$ cat src/rtl/rpn_stack_exec_if.sv
// Command channel between the key/switch front end and the RPN stack executor.
// The front end is the master; the executor is the slave.
interface rpn_stack_exec_if #(
    parameter int unsigned DATA_W = 8
);
    logic              cmd_valid;
    logic              cmd_ready;
    logic [2:0]        cmd_op;
    logic [DATA_W-1:0] cmd_data;
    logic              done;
    logic [1:0]        err;

    modport master (
        output cmd_valid, cmd_op, cmd_data,
        input  cmd_ready, done, err
    );

    modport slave (
        input  cmd_valid, cmd_op, cmd_data,
        output cmd_ready, done, err
    );
endinterface

$ cat src/rtl/rpn_stack_exec.sv
// RPN stack execution controller: one command at a time, owns the stack pointer and a TOS cache.
// Define RPN_MUL_EN to enable opcode 100 as MUL; otherwise that opcode reports illegal.
module rpn_stack_exec #(
    parameter int unsigned DATA_W = 8,
    parameter int unsigned ADDR_W = 8
) (
    input  logic              CLOCK_50,
    input  logic              reset,
    rpn_stack_exec_if.slave   cmd,
    output logic [ADDR_W-1:0] ram_addr,
    output logic [DATA_W-1:0] ram_wdata,
    output logic              ram_we,
    input  logic [DATA_W-1:0] ram_rdata,
    output logic [DATA_W-1:0] tos,
    output logic [ADDR_W:0]   depth,
    output logic              carry
);

`ifdef RPN_MUL_EN
    localparam bit MulEn = 1'b1;
`else
    localparam bit MulEn = 1'b0;
`endif

    localparam logic [ADDR_W:0] DepthFull = {1'b1, {ADDR_W{1'b0}}};
    localparam logic [ADDR_W:0] DepthOne  = (ADDR_W+1)'(1);
    localparam logic [ADDR_W:0] DepthTwo  = (ADDR_W+1)'(2);

    typedef enum logic [2:0] {
        StIdle, StRd, StExec, StWr, StDone
    } state_e;

    typedef enum logic [2:0] {
        OpPush, OpPop, OpAdd, OpSub, OpMul, OpAnd, OpOr, OpDup
    } op_e;

    typedef enum logic [1:0] {
        ErrOk, ErrUnder, ErrOver, ErrIllegal
    } err_e;

    state_e            state_q, state_d;
    op_e               op_q, op_d, op_in;
    err_e              err_q, err_d;
    logic [ADDR_W:0]   depth_q, depth_d;
    logic [DATA_W-1:0] tos_q, tos_d;
    logic              carry_q, carry_d;
    logic [ADDR_W-1:0] addr_q, addr_d, nos_addr;
    logic [DATA_W-1:0] wdata_q, wdata_d;
    logic              we_q, we_d;

    logic [DATA_W-1:0] alu_res;
    logic              alu_carry;
    logic [DATA_W:0]   sum;
`ifdef RPN_MUL_EN
    logic [2*DATA_W-1:0] prod;
`endif

    assign op_in    = op_e'(cmd.cmd_op);
    // Full stack has zero low bits, so the wrapped subtraction still lands on DEPTH-2.
    assign nos_addr = depth_q[ADDR_W-1:0] - ADDR_W'(2);

    // NOS is arriving from RAM in EXEC; RPN order is NOS op TOS.
    always_comb begin
        alu_res   = '0;
        alu_carry = 1'b0;
        sum       = '0;
`ifdef RPN_MUL_EN
        prod      = '0;
`endif
        unique case (op_q)
            OpAdd: begin
                sum       = {1'b0, ram_rdata} + {1'b0, tos_q};
                alu_res   = sum[DATA_W-1:0];
                alu_carry = sum[DATA_W];
            end
            OpSub: begin
                alu_res   = ram_rdata - tos_q;
                alu_carry = ram_rdata < tos_q;
            end
`ifdef RPN_MUL_EN
            OpMul: begin
                prod      = (2*DATA_W)'(ram_rdata) * (2*DATA_W)'(tos_q);
                alu_res   = prod[DATA_W-1:0];
                alu_carry = |prod[2*DATA_W-1:DATA_W];
            end
`endif
            OpAnd:   alu_res = ram_rdata & tos_q;
            OpOr:    alu_res = ram_rdata | tos_q;
            default: alu_res = '0;
        endcase
    end

    always_comb begin
        state_d = state_q;
        op_d    = op_q;
        err_d   = err_q;
        depth_d = depth_q;
        tos_d   = tos_q;
        carry_d = carry_q;
        addr_d  = addr_q;
        wdata_d = wdata_q;
        we_d    = 1'b0;

        unique case (state_q)
            StIdle: begin
                if (cmd.cmd_valid) begin
                    op_d  = op_in;
                    err_d = ErrOk;
                    if (!MulEn && op_in == OpMul) begin
                        err_d   = ErrIllegal;
                        state_d = StDone;
                    end else begin
                        unique case (op_in)
                            OpPush, OpDup: begin
                                if (depth_q == DepthFull) begin
                                    err_d   = ErrOver;
                                    state_d = StDone;
                                end else begin
                                    addr_d  = depth_q[ADDR_W-1:0];
                                    wdata_d = (op_in == OpPush) ? cmd.cmd_data : tos_q;
                                    we_d    = 1'b1;
                                    state_d = StWr;
                                end
                            end
                            OpPop: begin
                                if (depth_q == '0) begin
                                    err_d   = ErrUnder;
                                    state_d = StDone;
                                end else if (depth_q == DepthOne) begin
                                    depth_d = '0;
                                    tos_d   = '0;
                                    state_d = StDone;
                                end else begin
                                    addr_d  = nos_addr;
                                    state_d = StRd;
                                end
                            end
                            default: begin
                                if (depth_q < DepthTwo) begin
                                    err_d   = ErrUnder;
                                    state_d = StDone;
                                end else begin
                                    addr_d  = nos_addr;
                                    state_d = StRd;
                                end
                            end
                        endcase
                    end
                end
            end
            StRd: state_d = StExec;
            StExec: begin
                if (op_q == OpPop) begin
                    tos_d   = ram_rdata;
                    depth_d = depth_q - DepthOne;
                    state_d = StDone;
                end else begin
                    wdata_d = alu_res;
                    carry_d = alu_carry;
                    we_d    = 1'b1;
                    state_d = StWr;
                end
            end
            StWr: begin
                tos_d   = wdata_q;
                depth_d = (op_q == OpPush || op_q == OpDup) ? depth_q + DepthOne
                                                            : depth_q - DepthOne;
                state_d = StDone;
            end
            StDone:  state_d = StIdle;
            default: state_d = StIdle;
        endcase
    end

    always_ff @(posedge CLOCK_50 or posedge reset) begin
        if (reset) begin
            state_q <= StIdle;
            op_q    <= OpPush;
            err_q   <= ErrOk;
            depth_q <= '0;
            tos_q   <= '0;
            carry_q <= 1'b0;
            addr_q  <= '0;
            wdata_q <= '0;
            we_q    <= 1'b0;
        end else begin
            state_q <= state_d;
            op_q    <= op_d;
            err_q   <= err_d;
            depth_q <= depth_d;
            tos_q   <= tos_d;
            carry_q <= carry_d;
            addr_q  <= addr_d;
            wdata_q <= wdata_d;
            we_q    <= we_d;
        end
    end

    assign cmd.cmd_ready = (state_q == StIdle) && !reset;
    assign cmd.done      = (state_q == StDone);
    assign cmd.err       = (state_q == StDone) ? err_q : ErrOk;
    assign ram_addr      = addr_q;
    assign ram_wdata     = wdata_q;
    assign ram_we        = we_q;
    assign tos           = tos_q;
    assign depth         = depth_q;
    assign carry         = carry_q;

endmodule

$ cat src/flat_wrapper.sv
// flat-port wrapper written by rule: the top's interface ports become plain ports
module rpn_stack_exec_flat 
#(
    parameter int unsigned DATA_W = 8,
    parameter int unsigned ADDR_W = 8
)
  (CLOCK_50, reset, ram_addr, ram_wdata, ram_we, ram_rdata, tos, depth, carry, cmd_cmd_valid, cmd_cmd_op, cmd_cmd_data, cmd_cmd_ready, cmd_done, cmd_err);
  rpn_stack_exec_if #(.DATA_W(DATA_W)) cmd_i ();
  input  logic CLOCK_50;
  input  logic reset;
  output logic [ADDR_W-1:0] ram_addr;
  output logic [DATA_W-1:0] ram_wdata;
  output logic ram_we;
  input  logic [DATA_W-1:0] ram_rdata;
  output logic [DATA_W-1:0] tos;
  output logic [ADDR_W:0] depth;
  output logic carry;
  input wire logic [$bits(cmd_i.cmd_valid)-1:0] cmd_cmd_valid;
  input wire logic [$bits(cmd_i.cmd_op)-1:0] cmd_cmd_op;
  input wire logic [$bits(cmd_i.cmd_data)-1:0] cmd_cmd_data;
  output wire logic [$bits(cmd_i.cmd_ready)-1:0] cmd_cmd_ready;
  output wire logic [$bits(cmd_i.done)-1:0] cmd_done;
  output wire logic [$bits(cmd_i.err)-1:0] cmd_err;
  assign cmd_i.cmd_valid = cmd_cmd_valid;
  assign cmd_i.cmd_op = cmd_cmd_op;
  assign cmd_i.cmd_data = cmd_cmd_data;
  assign cmd_cmd_ready = cmd_i.cmd_ready;
  assign cmd_done = cmd_i.done;
  assign cmd_err = cmd_i.err;
  rpn_stack_exec #(.DATA_W(DATA_W), .ADDR_W(ADDR_W)) u_core (.CLOCK_50(CLOCK_50), .reset(reset), .cmd(cmd_i), .ram_addr(ram_addr), .ram_wdata(ram_wdata), .ram_we(ram_we), .ram_rdata(ram_rdata), .tos(tos), .depth(depth), .carry(carry));
endmodule
$ cat config.mk
export PLATFORM = ihp-sg13g2
export DESIGN_NAME = rpn_stack_exec_flat
export DESIGN_NICKNAME = d
export VERILOG_FILES = /design/src/rtl/rpn_stack_exec_if.sv /design/src/rtl/rpn_stack_exec.sv /design/src/flat_wrapper.sv
export SDC_FILE = /design/constraint.sdc
export NUM_CORES = 1
export LEC_CHECK = 0
export ABC_AREA = 1
export ABC_CLOCK_PERIOD_IN_PS = 3700
export BUFFER_PORTS_ARGS = -buffer_cell sg13g2_buf_1
export CAP_MARGIN = 20
export CORE_MARGIN = 25
export CORE_UTILIZATION = 56
export DETAILED_ROUTE_END_ITERATION = 6
export HOLD_SLACK_MARGIN = 0.08
export PLACE_DENSITY = 0.83
export SKIP_CTS_REPAIR_TIMING = 1
export SLEW_MARGIN = 30
export SYNTH_ARGS = -nofsm -noshare
export SYNTH_HDL_FRONTEND = slang
export SYNTH_SLANG_ARGS = --single-unit
$ cat constraint.sdc
create_clock -name CLOCK_50 -period 3.7 [get_ports CLOCK_50]
set_clock_uncertainty 0.2 [all_clocks]
set_input_delay 0.555 -clock CLOCK_50 [delete_from_list [all_inputs] [get_ports CLOCK_50]]
set_output_delay 0.555 -clock CLOCK_50 [all_outputs]
set_load 0.05 [all_outputs]
# Yosys cells after proc, flatten, opt, wreduce, memory -nomap -nowiden
# Cells that the tools add are included.
# totals
in_bits	22
latchBits	0
output_inout_bits	39
regBits	43
mem_bits_ro	0
ramBits	0
mem_count	0
word_cells	113
# classes
n_bitwise	4
muxes	50
n_addsub	5
order_cmp	2
n_div	0
n_eq_ne	28
n_shift	0
reduce_logical	15
multipliers	0
# ops
cell	count
$mux 8	16
$mux 9	7
$pmux 8 s2	2
$pmux 8 s4	1
$pmux 9 s3	1
$pmux 8 s3	1
$mux 3	7
$ne 2x2->1 const B	10
$eq 3x3->1 const B	6
$reduce_and 7->1	2
$eq 3x2->1 const B	4
$pmux 3 s4	1
$add 8x8->9	1
$add 9x1->9 const B	1
$eq 3x1->1 const B	3
$eq 9x1->1 const B	1
$eq 9x9->1 const B	1
$logic_not 3->1	3
$logic_not 9->1	1
$lt 9x2->1 const B	1
$sub 9x1->9 const B	1
$and 8x8->8	1
$lt 8x8->1	1
$or 8x8->8	1
other kinds (18)	30

# Longest topological paths before layout
# Gate-level depths: netlist of run 1.
# depth
ltp_word	7
ltp_mapped	19
mapped_depth_nobuf	19

# Worst setup path before layout of run 1
# Ideal clock, no wire load.
# synth_path
path_type	in2reg
from	in cmd_cmd_op[0]
to	reg u_core.addr_q[7], in the netlist u_core.ram_addr[7]
setup_ns	0.127
path_buffers	2
setup_slack_ns	1.699
t_required_ns	3.373
stages	12
t_arrival_ns	1.674
path_cell_list	nor3_2 > inv_4 > nand4_1 > nand3b_1 > nand3b_1 > nor3_2 > nand2b_2 > nand4_1 > buf_8 > buf_16 > nand2_1 > o21ai_1
# synth_between
elab_chain_cells	4
word_cells_on_any_way	12
classes_between	eq/ne: 7; mux: 1; bitwise: 1; reduce/logical: 3
# synth_lines
element	line_no	rtl
start: declaration	flat_wrapper.sv:19	input wire logic [$bits(cmd_i.cmd_op)-1:0] cmd_cmd_op;
$eq 3x3->1 or $logic_not 3->1 (tied branches)	rpn_stack_exec.sv:113	unique case (op_in)
$reduce_or 2->1	rpn_stack_exec.sv:113	
$ne 3x3->1 (no source line) or $ne 2x2->1 (tied branches)	-	
$reduce_and 7->1 (no source line)	-	
end signal: assignment	rpn_stack_exec.sv:193	addr_q <= addr_d;
end: declaration	rpn_stack_exec.sv:47	logic [ADDR_W-1:0] addr_q, addr_d, nos_addr;
# Several ways; a longest one is shown, not always the timed one.
# A chain may end at the register's enable or synchronous reset.

# Worst setup path in the final report of run 1
# layout_path
from	in cmd_cmd_op[1]
to	reg u_core.addr_q[6], in the netlist u_core.ram_addr[6]
# The elaborated chain is that of the path after synthesis.

==> results of run 1 <==
-- registers in the layout, summed over array words and instances, names as in the netlist --
name / count
u_core.err_q: 2
u_core.op_q: 3
u_core.ram_we: 1
u_core.state_q: 3
u_core.ram_wdata: 8
u_core.carry: 1
u_core.ram_addr: 8
u_core.depth: 9
u_core.tos: 8
-- layer usage --
metal	routed length, µm	vias to the layer above	share of wire [%]
Metal1	-	1674	-
Metal2	6039	1440	50
Metal3	5247	126	43
Metal4	845	0	7.0
Metal5	0	-	0
-- power groups by stage --
stage          logic [mW]  registers (mW)  clock network [mW]
6_report             1.09            1.00               0.203
5_1_grt              1.20            1.02               0.228
4_1_cts              1.09            1.00               0.210
3_5_place_dp         1.09            1.01                   0
3_3_place_gp         1.06            1.01                   0
2_1_floorplan       0.625            1.22                   0
-- how the worst max path moves through the flow --
stage	end	slack [ns]	cells past startpoint	startpoint
3_3_place_gp	u_core.ram_addr[6]	1.20	13	cmd_cmd_op[1]
2_1_floorplan	u_core.ram_addr[7]	1.70	12	cmd_cmd_op[0]
6_report	u_core.ram_addr[6]	1.30	13	cmd_cmd_op[1]
4_1_cts	u_core.ram_addr[6]	1.32	13	cmd_cmd_op[1]
3_5_place_dp	u_core.ram_addr[6]	1.08	13	cmd_cmd_op[1]
5_1_grt	u_core.ram_addr[6]	1.16	13	cmd_cmd_op[1]
-- worst max-delay path, cell delays in order --
cell	delay [ns]
buf_1	0.11
nor3_2	0.12
inv_4	0.05
nand4_1	0.21
nand3b_1	0.24
nand3b_1	0.22
nor3_2	0.14
nand2b_2	0.08
nand4_1	0.06
buf_1	0.16
buf_1	0.18
a21oi_1	0.07
a21o_1	0.11
-- cells by family (layout without fill, tap and decap cells) --
kind of cell	Yosys count	count (layout)	synth area share, %
AOI/OAI and AO/OA	112	112	19.66
muxes	1	1	0.3268
buffers and inverters	77	156	9.282
and+or+nand+nor	205	205	30.43
xor gates and xnor gates	9	9	2.353
DFF	43	43	37.95
-- final cells by class --
type / count / area [µm²] / share of cell area [%]
Sequential cell: 43 / 2107 / 34.43
Inverter: 65 / 364.7 / 5.961
Clock inverter: 5 / 27.22 / 0.4448
Clock buffer: 9 / 130.6 / 2.135
Multi-Input combinational cell: 327 / 2930 / 47.89
Timing Repair Buffer: 77 / 558.8 / 9.134
-- Yosys cell counts --
library cell | n | area share [%]
nor3_2 | 2 | 0.59
inv_4 | 1 | 0.20
buf_2 | 1 | 0.16
a22oi_1 | 19 | 3.7
dfrbpq_1 | 43 | 38
nand2b_2 | 1 | 0.26
a21oi_1 | 30 | 4.9
a21o_1 | 10 | 2.3
buf_1 | 8 | 1.0
nor3_1 | 9 | 1.5
buf_16 | 1 | 0.82
nor2b_1 | 5 | 0.82
nor2_2 | 2 | 0.39
nor2_1 | 44 | 5.8
nand3_1 | 38 | 6.2
mux2_1 | 1 | 0.33
inv_2 | 3 | 0.39
nand4_1 | 5 | 0.98
o21ai_1 | 52 | 8.5
a221oi_1 | 1 | 0.26
nor4_1 | 1 | 0.20
nand3b_1 | 3 | 0.69
xnor2_1 | 5 | 1.3
nand2_2 | 4 | 0.78
buf_4 | 1 | 0.26
nand2_1 | 79 | 10
xor2_1 | 4 | 1.0
nand2b_1 | 9 | 1.5
inv_1 | 61 | 6.0
and2_1 | 3 | 0.49
buf_8 | 1 | 0.42
==> results.toml, run 1 <==
[power]
swShare_pct = 43.47
fin_total_pwr_mw = 2.294
power_density_nw_per_um2 = 374.9
p_leak_nw = 231.0
combPwrFrac_pct = 47.3
vdd_drop_max_mv = 3.068
p_switching_mw = 0.9971
p_int_mw = 1.297
clockPowerShare_pct = 8.9
pwr-share-seq_pct = 43.8

[timing]
timing_hold_violations_final = 0
period_needed_ns = 2.400
tightest_slew_ns = 0.5684
finalCritPeriodShare_pct = 64.87
drv_fanout = 0
timing.hold.ws_ns = 0.09722
max-slew-margin-rel_pct = 77.33
rsz0062_at_grt = "no"
slew_viol_final = 0
fin_ws_ns = 1.300
finalSetupViolations = 0
finalSetupTns_ns = 0
fmax_ghz = 0.4166

[placement]
hpwl_mm = 9.893
placed_cells = 512
place_ws_ns = 1.083
port_buffers = 60
place_congestion = 0.5179
dpl_cell_area_um2 = 5960

[critical_path]
worstPathMaxFanout = 8
arrival_ns = 2.31
cp-start-kind = "input port"
reg2regPathDepth = 11
crit_required_ns = 3.61
reg2reg_to = "u_core.ram_addr[6]"
path_class = "input port to flop"
r2r-start = "u_core.depth[1]"
cp-end-kind = "flop"
rrSetupSlack_ns = 1.55

[finish]
finish.utilization_pct = 65.48
synthToLayoutAreaGrowth_pct = 10.20
final_cells = 526
layout_common_cells = "nand2_1 (79), buf_1 (77), inv_1 (66)"
n_antenna_cell = 0
num-nets-final = 545
drive_gt1_share_pct = 4.183
fin_area_um2 = 6118
final_common_cell = "nand2_1"
fillCellCount = 471

[worst_hold_path]
holdPathStages = 2
hold_start = "u_core.ram_addr[1]"
whs_endpoint = "u_core.ram_addr[1]"
min-delay-path-class = "flop to flop"

[die]
row_count = 25
die_w_um = 149.6
boundaryPins = 61
n_tap_cell = 0
die_h_um = 149.6
initial_core_util_pct = 59.42
die-area_um2 = 22370
core_area_um2 = 9344

[global_routing]
grt_use_metal4_pct = 0.04160
grt_pass1_wl_mm = 18.92
grt_pass1_vias = 3079
grt_use_total_pct = 7.444
gr-total-overflow = 0
use_metal3_pct = 11.56
antenna_found_initial = 0
grt_start_max_net_pins = 9
busiest_layer = "Metal2"
grt.metal2_usage_pct = 19.03

[synthesis]
syn-mean-instance-area_um2 = 12.42
syn_inst = 447
synth.net_count = 469
seq_area_frac_synth_pct = 37.95
yosysUniqueCellTypes = 31
yosys_register_bits = 43
netlist_area_um2 = 5552
ys_warn_count = 1

[route]
wl_per_cell_um = 23.06
drt_iter0_markers = 276
route.detailed.drc = 0
first_pass_iters = 4
vias = 3240
finalWirelength_mm = 12.13
viasPerCell = 6.160
ant_nets = 0

[clock_network]
clockBufferDepth = 2
clkTransAtPathRegs_ns = 0.04
cts_root_buf = "buf_4"
tritoncts = "done"
htree_levels = 3
numCtsBuffers = 9
cts_sinks = 43
insertion_delay_ns = 0.22

[flow_run]
cap_violations = 0

[status]
outcome = "completed"
(Power assumes the default switching activity.)
==> run 2: changes to the inputs <==
Settings changed: ABC_CLOCK_PERIOD_IN_PS 3700 to 2500.
Clock period 3.7 ns to 2.5 ns, I/O delays scaled along.
==> run 2 against run 1 <==
Sequential power increased by 49%. Flip-flop and latch count is the same. Global-route usage rose by 0.29 points. Total power is 49% higher. Via count grew 2.1%. Routed wire length rose by 3.0%. Hold slack got worse by 0.0053 ns. Critical path type is now flop to flop. Critical endpoint is now u_core.ram_wdata[5]. Largest cell class unchanged.
==> results.toml, run 2 (same netlist as run 1, synthesis figures left out) <==
[route]
ant_nets = 0
viasPerCell = 6.220
wl_per_cell_um = 23.48
vias = 3309
finalWirelength_mm = 12.49
route.detailed.drc = 0
first_pass_iters = 4
drt_iter0_markers = 276

[placement]
placed_cells = 518
port_buffers = 60
place_congestion = 0.5172
hpwl_mm = 9.975

[die]
initial_core_util_pct = 59.42
boundaryPins = 61
die-area_um2 = 22370
row_count = 25
die_w_um = 149.6
n_tap_cell = 0
core_area_um2 = 9344
die_h_um = 149.6

[critical_path]
crit_slowest_cell = "dfrbpq_1"
cp_top_family = "compound AO/OA/AOI/OAI gates"
rrSetupSlack_ns = 0.39
r2r-start = "u_core.depth[1]"
path_class = "flop to flop"
arrival_ns = 2.01
reg2reg_to = "u_core.ram_wdata[5]"
worstPathMaxFanout = 7
cp_common_cell = "o21ai_1"
critical_path_depth = 13
crit_required_ns = 2.40
worst-path-buf-inv = 3
path_cells = "nor2_1 -> nand2_1 -> nor2_1 -> inv_1 -> nor2_2 -> nand2_1 -> o21ai_1 -> a22oi_1 -> inv_2 -> buf_1 -> a21oi_1 -> o21ai_1 -> o21ai_1"
reg2regPathDepth = 13
critical_path.max_stage_delay_ns = 0.24
cp-start-kind = "flop"
cp-end-kind = "flop"

[timing]
timing_hold_violations_final = 0
rsz0062_at_grt = "no"
fmax_ghz = 0.4733
drv_fanout = 0
period_needed_ns = 2.113
finalSetupViolations = 0
tightest_slew_ns = 0.5863
slew_viol_final = 0
max-slew-margin-rel_pct = 76.62
finalCritPeriodShare_pct = 84.52
finalSetupTns_ns = 0

[power]
pwr-share-seq_pct = 43.6
swShare_pct = 43.54
combPwrFrac_pct = 47.5
p_switching_mw = 1.485
vdd_drop_max_mv = 6.205
clockPowerShare_pct = 8.9
power_density_nw_per_um2 = 553.4
fin_total_pwr_mw = 3.410
p_int_mw = 1.925
p_leak_nw = 217.8

[finish]
synthToLayoutAreaGrowth_pct = 10.98
num-nets-final = 551
layout_common_cells = "buf_1 (83), nand2_1 (79), inv_1 (66)"
largest_reg_flops = 9
n_antenna_cell = 0
final_common_cell = "buf_1"
fillCellCount = 528
final_cells = 532
drive_gt1_share_pct = 4.135

[clock_network]
cts_root_buf = "buf_4"
clockBufferDepth = 2
htree_levels = 3
cts_sinks = 43
clkTransAtPathRegs_ns = 0.04
numCtsBuffers = 9
tritoncts = "done"
insertion_delay_ns = 0.23

[global_routing]
grt_pass1_vias = 3119
gr-total-overflow = 0
antenna_found_initial = 0
grt_pass1_wl_mm = 19.58
grt_use_total_pct = 7.735
grt_start_max_net_pins = 9

[flow_run]
cap_violations = 0

[worst_hold_path]
holdPathStages = 2
min-delay-path-class = "flop to flop"
hold_start = "u_core.ram_addr[1]"
whs_endpoint = "u_core.ram_addr[1]"

[status]
outcome = "completed"
## run 2: changes by cell type in the layout (fill, tap and decap cells not counted), sizes merged
cell	delta
buf	+6
## run 2: how the worst max path moves through the flow
stage,from,slack (ns),end
floorplan,cmd_cmd_op[0],0.68,u_core.ram_addr[7]
global route,u_core.depth[1],0.15,u_core.ram_wdata[5]
detailed placement,cmd_cmd_op[1],0.26,u_core.ram_addr[6]
global placement,cmd_cmd_op[1],0.36,u_core.ram_addr[6]
CTS,u_core.depth[1],0.43,u_core.ram_wdata[4]
finish,u_core.depth[1],0.39,u_core.ram_wdata[5]
## run 2: power groups by stage
stage	clock network, mW	logic (mW)	registers, mW
after detailed placement	0	1.62	1.50
after floorplan	0	0.925	1.80
after CTS	0.314	1.63	1.49
after global placement	0	1.58	1.49
after global routing	0.340	1.78	1.52
final	0.302	1.62	1.49
## run 2: metrics by stage
stage	utilization [%]	setup WS [ns]	hold slack (ns)	area, µm²
final	65.94	0.3870	0.09190	6162
after global placement	64.25	0.3555	0.08054	6004
after CTS	65.94	0.4255	0.09453	6162
after floorplan	-	0.6787	0.07296	5552
after global routing	65.94	0.1466	0.1137	6162
after detailed placement	64.25	0.2584	0.08234	6004
## run 2: worst min-delay path, cell delays in order (launching register included)
cell	delay, ns
dfrbpq_1	0.18
nand2_1	0.04
o21ai_1	0.04
## run 2: area by class of cell
type | instances | area [µm²] | area share (%)
clock buffer | 9 | 130.6 | 2.120
inverter | 65 | 364.7 | 5.919
multi-input combinational | 327 | 2930 | 47.56
timing repair buffer | 83 | 602.4 | 9.776
clock inverter | 5 | 27.22 | 0.4417
sequential | 43 | 2107 | 34.19
## run 2: routing by layer
| layer | track usage (%) | share of wire (%) | routed length, µm | up-vias |
|---|---|---|---|---|
| Metal1 | - | - | - | 1683 |
| Metal2 | 20.51 | 51 | 6381 | 1465 |
| Metal3 | 11.37 | 42 | 5253 | 159 |
| Metal4 | 0.1456 | 6.8 | 855 | 2 |
| Metal5 | 0 | 0 | 0 | - |
==> run 3: changes to the inputs <==
Settings changed: ABC_CLOCK_PERIOD_IN_PS 2500 to 1900, CORE_UTILIZATION 56 to 52, PLACE_DENSITY 0.83 to 0.81.
Clock period 2.5 ns to 1.9 ns, I/O delays scaled along.
==> run 3 against run 2 <==
Critical path type unchanged. Critical path depth decreased by 1. Global-route usage fell by 0.30 points. Non-clock buffer count increased by 16.
==> results.toml, run 3 (same netlist as run 1, synthesis figures left out) <==
[status]
outcome = "completed"

[finish]
final_cells = 548
synthToLayoutAreaGrowth_pct = 14.41
num-nets-final = 567
drive_gt1_share_pct = 7.664
layout_common_cells = "buf_1 (92), nand2_1 (71), inv_1 (66)"
final_common_cell = "buf_1"
largest_reg_flops = 9
finish.utilization_pct = 62.92
n_antenna_cell = 0
fillCellCount = 554

[timing]
tightest_slew_ns = 0.3340
fin_ws_ns = 0.1689
fmax_ghz = 0.5777
slew_viol_final = 0
period_needed_ns = 1.731
finalCritPeriodShare_pct = 91.11
max-slew-margin-rel_pct = 86.68
timing_hold_violations_final = 0
timing.hold.ws_ns = 0.09642
drv_fanout = 0
finalSetupViolations = 0
rsz0062_at_grt = "no"

[critical_path]
reg2regPathDepth = 12
crit_required_ns = 1.81
crit_slowest_cell = "dfrbpq_1"
r2r-start = "u_core.depth[1]"
worstPathMaxFanout = 7
critical_path.max_stage_delay_ns = 0.24
rrSetupSlack_ns = 0.17
cp-start-kind = "flop"
arrival_ns = 1.65
path_cells = "nor2_1 -> nand2_2 -> nor2_2 -> inv_1 -> nor2_2 -> nand2_2 -> nor2_1 -> nand2_1 -> nand4_1 -> buf_2 -> a21oi_1 -> a21o_1"
cp-end-kind = "flop"
reg2reg_to = "u_core.ram_addr[6]"
path_class = "flop to flop"

[route]
wl_metal3_mm = 4.949
drt_iter0_markers = 231
vias = 3383
route.detailed.drc = 0
wl_metal2_mm = 6.865
topRoutingLayerUsed = "Metal5"
finalWirelength_mm = 12.79
viasPerCell = 6.173
wl_per_cell_um = 23.34
first_pass_iters = 5
ant_nets = 0
wl_metal4_um = 959

[global_routing]
grt_use_total_pct = 7.430
antenna_found_initial = 0
gr-total-overflow = 0
grt_start_max_net_pins = 9
grt_pass1_vias = 3175
grt_pass1_wl_mm = 20.12

[flow_run]
cap_violations = 0

[worst_hold_path]
whs_endpoint = "u_core.ram_addr[3]"
hold_start = "u_core.ram_addr[3]"
holdPathStages = 2
min-delay-path-class = "flop to flop"

[die]
die-area_um2 = 23510
row_count = 26
die_w_um = 153.3
initial_core_util_pct = 55.00
boundaryPins = 61
n_tap_cell = 0
core_area_um2 = 10100
die_h_um = 153.3

[clock_network]
numCtsBuffers = 9
cts_sinks = 43
insertion_delay_ns = 0.23
htree_levels = 3
cts_root_buf = "buf_4"
clockBufferDepth = 2
clkTransAtPathRegs_ns = 0.04
tritoncts = "done"

[placement]
place_ws_ns = -0.05613
placed_cells = 531
hpwl_mm = 10.54
port_buffers = 60
place_congestion = 0.5168

[power]
p_leak_nw = 260.0
fin_total_pwr_mw = 4.594
power_density_nw_per_um2 = 723.2
vdd_drop_max_mv = 5.681
-- run 3: changes by cell type in the layout (fill, tap and decap cells not counted), moves of 3 or more --
cell and delta:
buf_2 +5, dfrbpq_1 -3, buf_1 +9, dfrbpq_2 +3, nand2_1 -8, nand2_2 +8
-- run 3: power breakdown --
part           switching [mW]  internal (mW)  total, mW
Combinational            1.57          0.669       2.24
Clock                   0.210          0.182      0.392
Sequential              0.209           1.75       1.96
Total                    1.99           2.60       4.59
-- run 3: layout make-up --
| class | instances | area, µm² | area share (%) |
|---|---|---|---|
| clock buffers | 9 | 130.6 | 2.057 |
| clock inverters | 5 | 27.22 | 0.4284 |
| inverters | 65 | 364.7 | 5.741 |
| multi-input cells | 327 | 2967 | 46.70 |
| flip-flops and latches | 43 | 2112 | 33.25 |
| repair buffers | 99 | 751.2 | 11.83 |
-- run 3: worst max-delay path by stage --
stage               depth (start not counted)  slack [ns]             from                  end
global route                               12        0.01  u_core.depth[1]  u_core.ram_wdata[1]
floorplan                                  11        0.10  u_core.depth[1]   u_core.ram_addr[7]
CTS                                        19         0.1    u_core.tos[2]  u_core.ram_wdata[7]
detailed placement                         20       -0.06     ram_rdata[2]  u_core.ram_wdata[7]
finish                                     12        0.17  u_core.depth[1]   u_core.ram_addr[6]
global placement                           19        0.06     ram_rdata[0]  u_core.ram_wdata[7]
-- run 3: worst max-delay path: cells and delay by family (launching register included) --
family / cells / cell delay [ns]
and+or+nand+nor: 8 / 0.80
DFF: 1 / 0.24
buffers and inverters: 2 / 0.22
AOI/OAI and AO/OA: 2 / 0.16
-- run 3: metal layers --
layer   GRT usage, %  vias up
Metal3         10.10      152
Metal1             -     1718
Metal4        0.1726        2
Metal5             0        -
Metal2         20.71     1511
-- run 3: per-stage QoR --
stage / setup TNS (ns) / instance area (µm²)
5_1_grt: 0 / 6352
3_3_place_gp: 0 / 6131
4_1_cts: 0 / 6289
3_5_place_dp: -0.05613 / 6131
6_report: 0 / 6352
2_1_floorplan: 0 / 5552
